==> src/rtl/fib_pkg.sv <==
// rtl/fib_pkg.sv - shared widths, limits and state type for the Fibonacci index search
package fib_pkg;

    localparam int FIB_DW      = 16;
    localparam int FIB_IW      = 17;
    localparam int FIB_MAX_IDX = 24;
    localparam int FIB_XW      = $clog2(FIB_MAX_IDX + 1);

    typedef enum logic [1:0] {
        IDLE   = 2'd0,
        SEARCH = 2'd1,
        FINISH = 2'd2
    } fib_state_e;

endpackage

==> src/rtl/fib_index.sv <==
// rtl/fib_index.sv - finds the largest n with F(n) <= din by walking the Fibonacci sequence
module fib_index
    import fib_pkg::*;
(
    input  logic              clk,
    input  logic              reset,
    input  logic [FIB_DW-1:0] din,
    input  logic              start,
    output logic [FIB_DW-1:0] dout,
    output logic              exact,
    output logic              busy,
    output logic              done
);

    fib_state_e        state_q, state_d;
    logic [FIB_DW-1:0] target_q, target_d;
    logic [FIB_IW-1:0] a_q, a_d;
    logic [FIB_IW-1:0] b_q, b_d;
    logic [FIB_XW-1:0] idx_q, idx_d;
    logic [FIB_DW-1:0] dout_q, dout_d;
    logic              exact_q, exact_d;
    logic              busy_q, busy_d;
    logic              done_q, done_d;
    logic [FIB_IW-1:0] target_ext;

    assign target_ext = FIB_IW'(target_q);

    always_comb begin
        state_d  = state_q;
        target_d = target_q;
        a_d      = a_q;
        b_d      = b_q;
        idx_d    = idx_q;
        dout_d   = dout_q;
        exact_d  = exact_q;
        done_d   = 1'b0;
        case (state_q)
            IDLE: begin
                if (start) begin
                    state_d  = SEARCH;
                    target_d = din;
                    a_d      = '0;
                    b_d      = FIB_IW'(1);
                    idx_d    = '0;
                end
            end
            SEARCH: begin
                // a = F(idx), b = F(idx+1); stop once the next term overshoots
                if (b_q > target_ext) begin
                    dout_d  = FIB_DW'(idx_q);
                    exact_d = (a_q == target_ext);
                    done_d  = 1'b1;
                    state_d = FINISH;
                end else begin
                    a_d   = b_q;
                    b_d   = a_q + b_q;
                    idx_d = idx_q + FIB_XW'(1);
                end
            end
            FINISH:  state_d = IDLE;
            default: state_d = IDLE;
        endcase
        busy_d = (state_d != IDLE);
    end

    always_ff @(posedge clk or negedge reset) begin
        if (!reset) begin
            state_q  <= IDLE;
            target_q <= '0;
            a_q      <= '0;
            b_q      <= '0;
            idx_q    <= '0;
            dout_q   <= '0;
            exact_q  <= 1'b0;
            busy_q   <= 1'b0;
            done_q   <= 1'b0;
        end else begin
            state_q  <= state_d;
            target_q <= target_d;
            a_q      <= a_d;
            b_q      <= b_d;
            idx_q    <= idx_d;
            dout_q   <= dout_d;
            exact_q  <= exact_d;
            busy_q   <= busy_d;
            done_q   <= done_d;
        end
    end

    assign dout  = dout_q;
    assign exact = exact_q;
    assign busy  = busy_q;
    assign done  = done_q;

endmodule
==> config.mk <==
export PLATFORM = ihp-sg13g2
export DESIGN_NAME = fib_index
export DESIGN_NICKNAME = d
export VERILOG_FILES = /design/src/rtl/fib_pkg.sv /design/src/rtl/fib_index.sv
export SDC_FILE = /design/constraint.sdc
export NUM_CORES = 1
export LEC_CHECK = 0
export BUFFER_PORTS_ARGS = -buffer_cell sg13g2_buf_2
export CORE_ASPECT_RATIO = 0.9
export CORE_MARGIN = 17
export CORE_UTILIZATION = 60
export CTS_BUF_LIST = sg13g2_buf_4 sg13g2_buf_8
export CTS_CLUSTER_DIAMETER = 40
export DETAILED_ROUTE_END_ITERATION = 16
export GPL_TIMING_DRIVEN = 0
export PLACE_DENSITY = 0.83
export SYNTH_ARGS = -nofsm -noshare
export SYNTH_HDL_FRONTEND = slang
export SYNTH_SLANG_ARGS = --single-unit
==> constraint.sdc <==
create_clock -name clk -period 1.95 [get_ports clk]
set_input_delay 0.195 -clock clk [delete_from_list [all_inputs] [get_ports clk]]
set_output_delay 0.195 -clock clk [all_outputs]
set_load 0.005 [all_outputs]
* After elaboration in Yosys (flattened, before gate mapping)
Cells that the tools add are included.
Widths: inputs -> output; s select.
** Storage, ports and cells
- ROM bits :: 0
- Bits in writable memories :: 0
- Output and inout port bits :: 19
- Latch bits :: 0
- Memories kept :: 0
- Register bits after elaboration :: 65
- Bits of input ports :: 19
** Operators by class
- Multiply operators :: 0
- Eq/ne operators :: 4
- Shift operators :: 0
- Reductions and logical operators :: 6
- Add/subtract/negate cells :: 2
- Divide/modulo/power cells :: 0
- Bitwise gates (word level) :: 0
- Muxes and demuxes :: 14
- Order comparisons :: 1
** Operators with widths (number)
- $mux 17 :: 4
- $pmux 17 s2 :: 2
- $add 17x17->17 :: 1
- $eq 17x16->1 :: 1
- $gt 17x16->1 :: 1
- $mux 5 :: 2
- $pmux 5 s2 :: 1
- $add 5x1->5 const B :: 1
- $mux 2 :: 2
- $ne 2x2->1 const B :: 2
- $pmux 2 s2 :: 1
- $reduce_and 2->1 :: 2
- $reduce_bool 2->1 :: 2
- $reduce_and 3->1 :: 1
- $eq 2x1->1 const B :: 1
- $logic_not 2->1 :: 1
- $mux 1 :: 2

* Depth between registers and ports, before layout
Gate-level depths: netlist (run 1).
- Word-level depth :: 4
- Gate-level depth with buffers :: 15

* Least setup slack after synthesis (run 1)
Ideal clock, no wire load.
- Path type :: register to register
- From :: register a_q[0]
- To :: register b_q[15]
- Setup time :: 0.119 ns
- Slack :: 0.291 ns
- Stages on the path, launching flop included :: 13
- Required time :: 1.831 ns
- Data arrival time :: 1.540 ns
- Buffers on the path :: 1
- Path through :: dfrbpq_1 -> buf_8 -> and3_1 -> nor2b_1 -> nor4_1 -> nor4_2 -> and2_1 -> a21o_1 -> nand4_1 -> nand2_1 -> xor2_1 -> mux2_1 -> a21o_1
** Between the ends
- Word-level cells in the longest chain between the ends :: 3
** Ends and longest elaborated chain
- start, declared :: RTL line fib_index.sv:17 : logic [FIB_IW-1:0] a_q, a_d;
- start signal, assigned :: RTL line fib_index.sv:70 : a_q <= '0;
- start signal, assigned :: RTL line fib_index.sv:80 : a_q <= a_d;
- $add 17x17->17 :: RTL line fib_index.sv:56 : b_d = a_q + b_q;
- $mux 17 :: RTL line fib_index.sv:49 : if (b_q > target_ext) begin
- $pmux 17 s2 :: RTL line fib_index.sv:37 : case (state_q)
- end signal, assigned :: RTL line fib_index.sv:71 : b_q <= '0;
- end signal, assigned :: RTL line fib_index.sv:81 : b_q <= b_d;
- end, declared :: RTL line fib_index.sv:18 : logic [FIB_IW-1:0] b_q, b_d;
Every way passes these cells. The select of a mux whose other input is x is not followed.
A chain may end at the register's enable or synchronous reset.

* Worst setup path after layout (run 1)
Ends and elaborated chain as after synthesis.

==> summary.md, run 1 <==
| Metric | Value |
|---|---|
| Max H-tree Level | 4 |
| Antenna Cells | 0 |
| Final period utilization | 0.989 |
| Worst Reg-to-Reg Cells | 12 |
| Initial drt markers | 275 |
| Vias in the first global route | 3428 |
| Area delta synth->final | 20.0% |
| Placed Instance Area | approximately 8000 sq um |
| Slew Limit Headroom | 0.880 |
| Multiplexer area fraction after synthesis | 0.0468 |
| Worst-margin pin slew | 0.301 ns |
| Routed Antenna Nets | 0 |
| Nets | 600 |
| Most frequent cells in the layout | 66 x buf_1, 55 x dfrbpq_1, 48 x o21ai_1 |
| Most common cell after layout, fill and taps aside | buf_1 |
| FF+latch count, synth | 64 |
| Critical Path RT | 2.17 ns |
| Worst Path Arrival | between 2 and 2.5 ns |
| Final core occ | 0.746 |
| Max cap viols | 0 |
| Via count | 3740 |
| Critical path class | flip-flop to flip-flop |
| DIE WIDTH | between 150 and 200 um |
| Initial antenna violation count | 0 |
| Final total power | between 7 and 8 mW |
| Total of warnings raised by yosys | 1 |
| N_taps | 0 |
| Routed len/inst | 27.1 um |
| Combinational share of power | 0.468 |
| Syn_area_per_cell | 15.6 sq um |
| Status | finished, violations left |
| Cell Int Power | 4.83 mW |
| Cell area power density | 803 nW/um^2 |
| Drt total wl | 15700 um |
| Clock sink count | 64 |
| Metal4 Track Usage GR | 0.00255 |
| DP HPWL | 11600 um |
| Xor/xnor share of the synthesized area | 0.0827 |
| DIE AREA | 21000 sq um |
| Final Max Slew Viols | 0 |
| Die height | ~140 um |
| CP endpoint kind | flip-flop |
| Pre-CTS WS | -0.400 ns |
| Worst IR Drop VDD | 12.7 mV |
| Clk pin slew, worst setup/hold paths | 0.03 ns |
| CTS Buf Count | 17 |
| Startpoint Class | flip-flop |
| Min Tclk post-route | 1.93 ns |
| CTS tree | built |
| GR peak layer | Metal2 |
| GR Overflow Total | 0 |
| DRC viols | 0 |
| Sequential area share after synthesis | 0.425 |
| Global Route Metal2 Usage | 0.264 |
| CORE AREA | 11900 sq um |
| Clock power share | 0.138 |
| Clock Path Buffers | 2 |
| Main combinational cell family by area after synthesis | simple AND/OR/NAND/NOR gates |
| Metal3 Use GR | 0.150 |
| Total track usage | 0.101 |
| Final RePlAce weighted congestion | 0.515 |
| Simple-gate share of the synthesized area | 0.186 |
| DR vias/cell | 6.46 |
| Gate Count Post-Synth | roughly 470 |
| Hold path depth | 3 |
| DR pass1 iterations | 4 |
| Setup TNS | 0 ns |
| Library cells used by synthesis | 35 |
| Compound-Gate Fraction of Synth Area | 0.141 |
| RSZ-0062 raised after global routing | true |
| Leakage | 265 nW |
| Flop pwr share | 0.394 |
| CTS root buffer | buf_4 |
| Reg2reg setup slack | 0.02 ns |
| Port bufs | 26 |
| Fmax | 518 MHz |
| Max FO, Critical Path | 6 |
| Skew-Pair Late Insertion Delay | 0.34 ns |
| Max-fanout violation count | 1 |
| Number of cell rows | 27 |
| Psw | roughly 2.3 mW |
| Fin. Hold Viols | 0 |
| Global-route wire length before repair | approximately 24000 um |
| Worst Hold Class | input pin to flip-flop |
| I/O Pins | 38 |
| Post-route worst setup slack | 0.0213 ns |
| Final Instance Area | approximately 8800 sq um |
| Post-Synthesis Cell Area | 7370 sq um |
| Failing checks | max-fanout violations |
| Largest net degree at the start of global routing | 17 |
| Starting Density | 0.622 |
| Number of setup violations in the final report | 0 |
| Share of layout cells above drive strength 1 | 0.183 |
| Clock skew | 0.00368 ns |
| Sw Share | 0.320 |
## power by group through the flow
stage	clock, mW	sequential (mW)	combinational, mW
after floorplan	0	2.71	2.04
after global placement	0	2.76	2.54
after detailed placement	0	2.78	2.74
after CTS	0.996	2.77	3.00
after global routing	1.05	2.84	3.58
final	0.984	2.80	3.32
## flip-flops by register name, indices dropped and copies added (netlist names)
name / cells
idx_q: 5
a_q: 17
b_q: 17
done: 1
exact: 1
busy: 1
state_q: 1
dout: 5
target_q: 16
## worst paths after layout
kind / to / start
worst max-delay path: b_q[15] / a_q[0]
worst min-delay path: target_q[12] / din[12]
worst max register to register: b_q[15] / a_q[0]
worst min register to register: a_q[16] / a_q[16]
max in group asynchronous: target_q[0] / reset
min in group asynchronous: state_q[0] / reset
## repair_timing
action | CTS | global route
setup buffers | 8 | 22
resized for setup | 27 | 34
hold endpoints to repair | 0 | 1
pin swaps | 10 | 23
hold buffers | 0 | 1
setup endpoints to repair | 40 | 43
## layer usage
layer,vias up,wire length (um)
Metal1,1829,-
Metal5,-,13
Metal3,228,6420
Metal2,1681,7890
Metal4,2,1360
## stage by stage
| step | hold WS (ns) | cells |
|---|---|---|
| global placement | 0.294 | 509 |
| floorplan | 0.276 | 483 |
| CTS | 0.00179 | 562 |
| global route | 0.00472 | 579 |
| detailed placement | 0.299 | 537 |
| finish | 0.0185 | 579 |
## layout make-up
type,instances,area (sq um)
repair buffers,84,971
clock buffers,17,392
flip-flops and latches,64,3150
fillers,486,3010
multi-input cells,321,3450
tie cells,11,79.8
inverters,39,214
plain buffers,43,586
## Yosys cell counts
| library cell | count | area share |
|---|---|---|
| dfrbpq_1 | 64 | 0.43 |
| o21ai_1 | 48 | 0.059 |
| inv_1 | 38 | 0.028 |
| nand2_1 | 38 | 0.037 |
| nor2_1 | 37 | 0.036 |
| xor2_1 | 28 | 0.055 |
| buf_1 | 23 | 0.023 |
| a21oi_1 | 21 | 0.026 |
| mux2_1 | 19 | 0.047 |
| a22oi_1 | 17 | 0.025 |
| buf_8 | 14 | 0.045 |
| nand2b_1 | 14 | 0.017 |
| xnor2_1 | 14 | 0.028 |
| nor3_1 | 12 | 0.015 |
| nor4_1 | 11 | 0.016 |
| nor2b_1 | 10 | 0.012 |
| a21o_1 | 8 | 0.014 |
| buf_2 | 8 | 0.0098 |
| or2_1 | 8 | 0.0098 |
| nand3_1 | 7 | 0.0086 |
| a221oi_1 | 5 | 0.0098 |
| and2_1 | 5 | 0.0062 |
| a21oi_2 | 4 | 0.0079 |
| nand4_1 | 4 | 0.0059 |
| and4_1 | 2 | 0.0039 |
| buf_4 | 2 | 0.0039 |
| nand3b_1 | 2 | 0.0034 |
| nor2b_2 | 2 | 0.0034 |
| or3_1 | 2 | 0.0034 |
| and3_1 | 1 | 0.0017 |
| buf_16 | 1 | 0.0062 |
| inv_2 | 1 | 0.00098 |
| nor3_2 | 1 | 0.0022 |
| nor4_2 | 1 | 0.0030 |
| tielo | 1 | 0.00098 |
## kinds of logic after synthesis
group / Yosys count
XOR/XNOR: 42
other: 1
flip-flops: 64
AND/OR/NAND/NOR: 157
multiplexers: 19
buffers and inverters: 87
AO/OA/AOI/OAI: 103
## worst max-delay path, cell delays in order (launching register included)
cell      delay [ns]
dfrbpq_1        0.19
buf_8           0.08
and3_1          0.13
nor2b_2         0.17
nor4_2          0.08
nor4_2          0.21
and2_1          0.15
a21o_1          0.13
nand4_1         0.16
nand2_1         0.10
xor2_1          0.13
mux2_1          0.17
a21o_1          0.10
Power figures use the tool's default switching activity.
==> run 2: changes to the inputs <==
ABC_AREA = 1   (was unset)
==> run 2 against run 1 <==
The flow finishes with violations (max-fanout violations, negative setup slack). Hold slack better by 0.019 ns. Fmax is 10% lower. Total power is 0.88% lower. Wire length is 12% higher. Non-clock buffer count is 13 lower. Die area is 2.6% lower. Combinational power hardly changed. Critical endpoint is now idx_q[4]. Largest cell class unchanged.
==> summary.md, run 2 <==
| Metric | Value |
|---|---|
| Global-route wire length before repair | 24400 um (was 23600 um) |
| CTS tree | built (unchanged) |
| Clock sink count | 64 (unchanged) |
| Via count | 4202 (was 3740) |
| Vias in the first global route | 3741 (was 3428) |
| Ys flop type | dfrbpq_1 (unchanged) |
| Worst Path Arrival | 2.36 ns (was 2.15 ns) |
| Final Max Slew Viols | 0 (unchanged) |
| Total of warnings raised by yosys | 1 (unchanged) |
| Share of layout cells above drive strength 1 | 0.177 (was 0.183) |
| Leading registers by flop count | a_q (17), b_q (17), target_q (16) (unchanged) |
| Dpl cells | 611 (was 537) |
| Clock Path Buffers | 2 (unchanged) |
| Max incr delay on CP | 0.20 ns (was 0.21 ns) |
| Largest net degree at the start of global routing | 17 (unchanged) |
| DR pass1 iterations | 5 (was 4) |
| RSZ-0062 raised after global routing | true (unchanged) |
| Status | finished, violations left (unchanged) |
| Failing checks | max-fanout violations, negative setup slack (was max-fanout violations) |
| Top-area cell type share of the netlist area | 0.440 (was 0.425) |
| Number of cell rows | 26 (was 27) |
| CTS Buf Count | 17 (unchanged) |
| Leakage | 235 nW (was 265 nW) |
| Syn_area_per_cell | 13.0 sq um (was 15.6 sq um) |
| DR vias/cell | 6.36 (was 6.46) |
| Max H-tree Level | 4 (unchanged) |
| Critical path origin | target_q[1] (was a_q[0]) |
| Number of setup violations in the final report | 45 (was 0) |
| Antenna Cells | 0 (unchanged) |
| Global Route Metal2 Usage | 0.258 (was 0.264) |
| Post-route worst setup slack | -0.201 ns (was 0.0213 ns) |
| DIE WIDTH | 149 um (was 151 um) |
| Post-synth top cells | 145 x nand2_1, 85 x inv_1, 64 x dfrbpq_1, 39 x nand3_1, 35 x nor2_1 (was 64 x dfrbpq_1, 48 x o21ai_1, 38 x inv_1, 38 x nand2_1, 37 x nor2_1) |
| CTS root buffer | buf_4 (unchanged) |
| Initial drt markers | 530 (was 275) |
| Skew-Pair Late Insertion Delay | 0.33 ns (was 0.34 ns) |
| Top cells by area, synth | dfrbpq_1 44%, nand2_1 15%, inv_1 6.5% (was dfrbpq_1 43%, o21ai_1 5.9%, xor2_1 5.5%) |
| Total track usage | 0.106 (was 0.101) |
| Worst IR Drop VDD | 10.8 mV (was 12.7 mV) |
| Critical Path RT | 2.16 ns (was 2.17 ns) |
| Sequential area share after synthesis | 0.440 (was 0.425) |
| Area delta synth->final | 22.5% (was 20.0%) |
| Worst-margin pin slew | 0.438 ns (was 0.301 ns) |
| Final RePlAce weighted congestion | 0.508 (was 0.515) |
| Library cells used by synthesis | 30 (was 35) |
| Slew Limit Headroom | 0.825 (was 0.880) |
| Port bufs | 26 (unchanged) |
| Critical path class | flip-flop to flip-flop (unchanged) |
| Post-Synthesis Cell Area | 7120 sq um (was 7370 sq um) |
| Slowest CP cell | dfrbpq_2 (was nor4_2) |
| Crit-path most repeated cell | nand2_1 |
| GR Overflow Total | 0 (unchanged) |
| Worst Hold Class | input pin to flip-flop (unchanged) |
| N_taps | 0 (unchanged) |
| Initial antenna violation count | 0 (unchanged) |
| CP endpoint kind | flip-flop (unchanged) |
| DP HPWL | 11900 um (was 11600 um) |
| Starting Density | 0.634 (was 0.622) |
| Die height | 137 um (was 139 um) |
| Most frequent cell after synthesis | nand2_1 (was dfrbpq_1) |
| FF+latch count, synth | 64 (unchanged) |
| Fmax | 465 MHz (was 518 MHz) |
| Max cap viols | 0 (unchanged) |
| Routed Antenna Nets | 0 (unchanged) |
| Nets | 682 (was 600) |
| Metal4 Track Usage GR | 0.00349 (was 0.00255) |
| Final Non-Filler Cells | 661 (was 579) |
| Max FO, Critical Path | 8 (was 6) |
| Gate Count Post-Synth | 549 (was 473) |
| Max-fanout violation count | 1 (unchanged) |
| Final period utilization | 1.10 (was 0.989) |
| CORE AREA | 11200 sq um (was 11900 sq um) |
| Startpoint Class | flip-flop (unchanged) |
| Most frequent cells in the layout | 134 x nand2_1, 83 x inv_1, 66 x buf_1 (was 66 x buf_1, 55 x dfrbpq_1, 48 x o21ai_1) |
| Drt total wl | 17600 um (was 15700 um) |
| RR Startpoint | target_q[1] (was a_q[0]) |
| Cell area power density | 807 nW/um^2 (was 803 nW/um^2) |
| GR peak layer | Metal2 (unchanged) |
| DIE AREA | 20400 sq um (was 21000 sq um) |
| Pre-CTS WS | -0.434 ns (was -0.400 ns) |
| Min Tclk post-route | 2.15 ns (was 1.93 ns) |
| Metal3 Use GR | 0.171 (was 0.150) |
| Clock skew | 0.00370 ns (was 0.00368 ns) |
| Clk pin slew, worst setup/hold paths | 0.03 ns (about the same) |
| I/O Pins | 38 (unchanged) |
| Beginning of the worst hold path | din[10] (was din[12]) |
| Synth area leader | dfrbpq_1 (unchanged) |
| Routed len/inst | 26.7 um (was 27.1 um) |
| Fin. Hold Viols | 0 (unchanged) |
| Most common cell after layout, fill and taps aside | nand2_1 (was buf_1) |
| DRC viols | 0 (unchanged) |
run 2: layer usage:
metal | vias up | wire (um)
Metal3 | 339 | 7190
Metal2 | 1850 | 8080
Metal4 | 18 | 2230
Metal1 | 1995 | -
Metal5 | - | 119
run 2: final timing paths:
kind | end | cells past startpoint | slack, ns
worst max-delay path | idx_q[4] | 28 | -0.20
worst min-delay path | target_q[10] | 3 | 0.04
max in group asynchronous | b_q[0] | 4 | 1.14
worst max register to register | idx_q[4] | 28 | -0.20
min in group asynchronous | target_q[3] | 2 | 0.22
worst min register to register | busy | 1 | 0.31
run 2: metrics by stage:
stage,total power [mW],area (sq um),setup TNS (ns),utilization,hold slack [ns]
final,7.04,8730,-5.85,0.777,0.0372
after floorplan,4.18,7190,0,-,0.267
after detailed placement,4.93,7620,-11.42,0.679,0.281
after global placement,4.72,7430,0,0.662,0.278
after CTS,6.22,8250,0,0.734,0.0265
after global routing,7.35,8730,-10.41,0.777,0.00788
run 2: final cells by class:
| cell class | count | area [sq um] |
|---|---|---|
| Multi-Input combinational cell | 367 | 3250 |
| Timing Repair Buffer | 88 | 1030 |
| Clock buffer | 17 | 392 |
| Buffer | 26 | 332 |
| Inverter | 88 | 495 |
| Sequential cell | 64 | 3150 |
| Tie cell | 11 | 79.8 |
| Fill cell | 421 | 2500 |
run 2: power by group:
part / total (mW) / internal, mW / switching, mW
registers: 2.77 / 2.46 / 0.301
clock network: 0.987 / 0.617 / 0.370
logic: 3.29 / 1.57 / 1.72
total: 7.04 / 4.65 / 2.39
run 2: cell families after synthesis:
logic type	share of synthesized area
XOR/XNOR	0.0204
other	0.00102
multiplexers	0.00510
AND/OR/NAND/NOR	0.320
flip-flops	0.440
buffers and inverters	0.110
AO/OA/AOI/OAI	0.104
run 2: critical path, delay by kind of cell (launching register included):
family                 cells  cell delay (ns)
buffers and inverters      4             0.30
AND/OR/NAND/NOR           21             1.28
flip-flops                 1             0.20
AO/OA/AOI/OAI              3             0.23
run 2: repair_timing:
item                                    in CTS  in global routing
pin swaps                                    5                 14
gates resized for setup                     27                 44
setup buffers                               15                 23
hold buffers                                 0                  0
endpoints found under the setup margin      45                 46
hold endpoints to repair                     0                  0
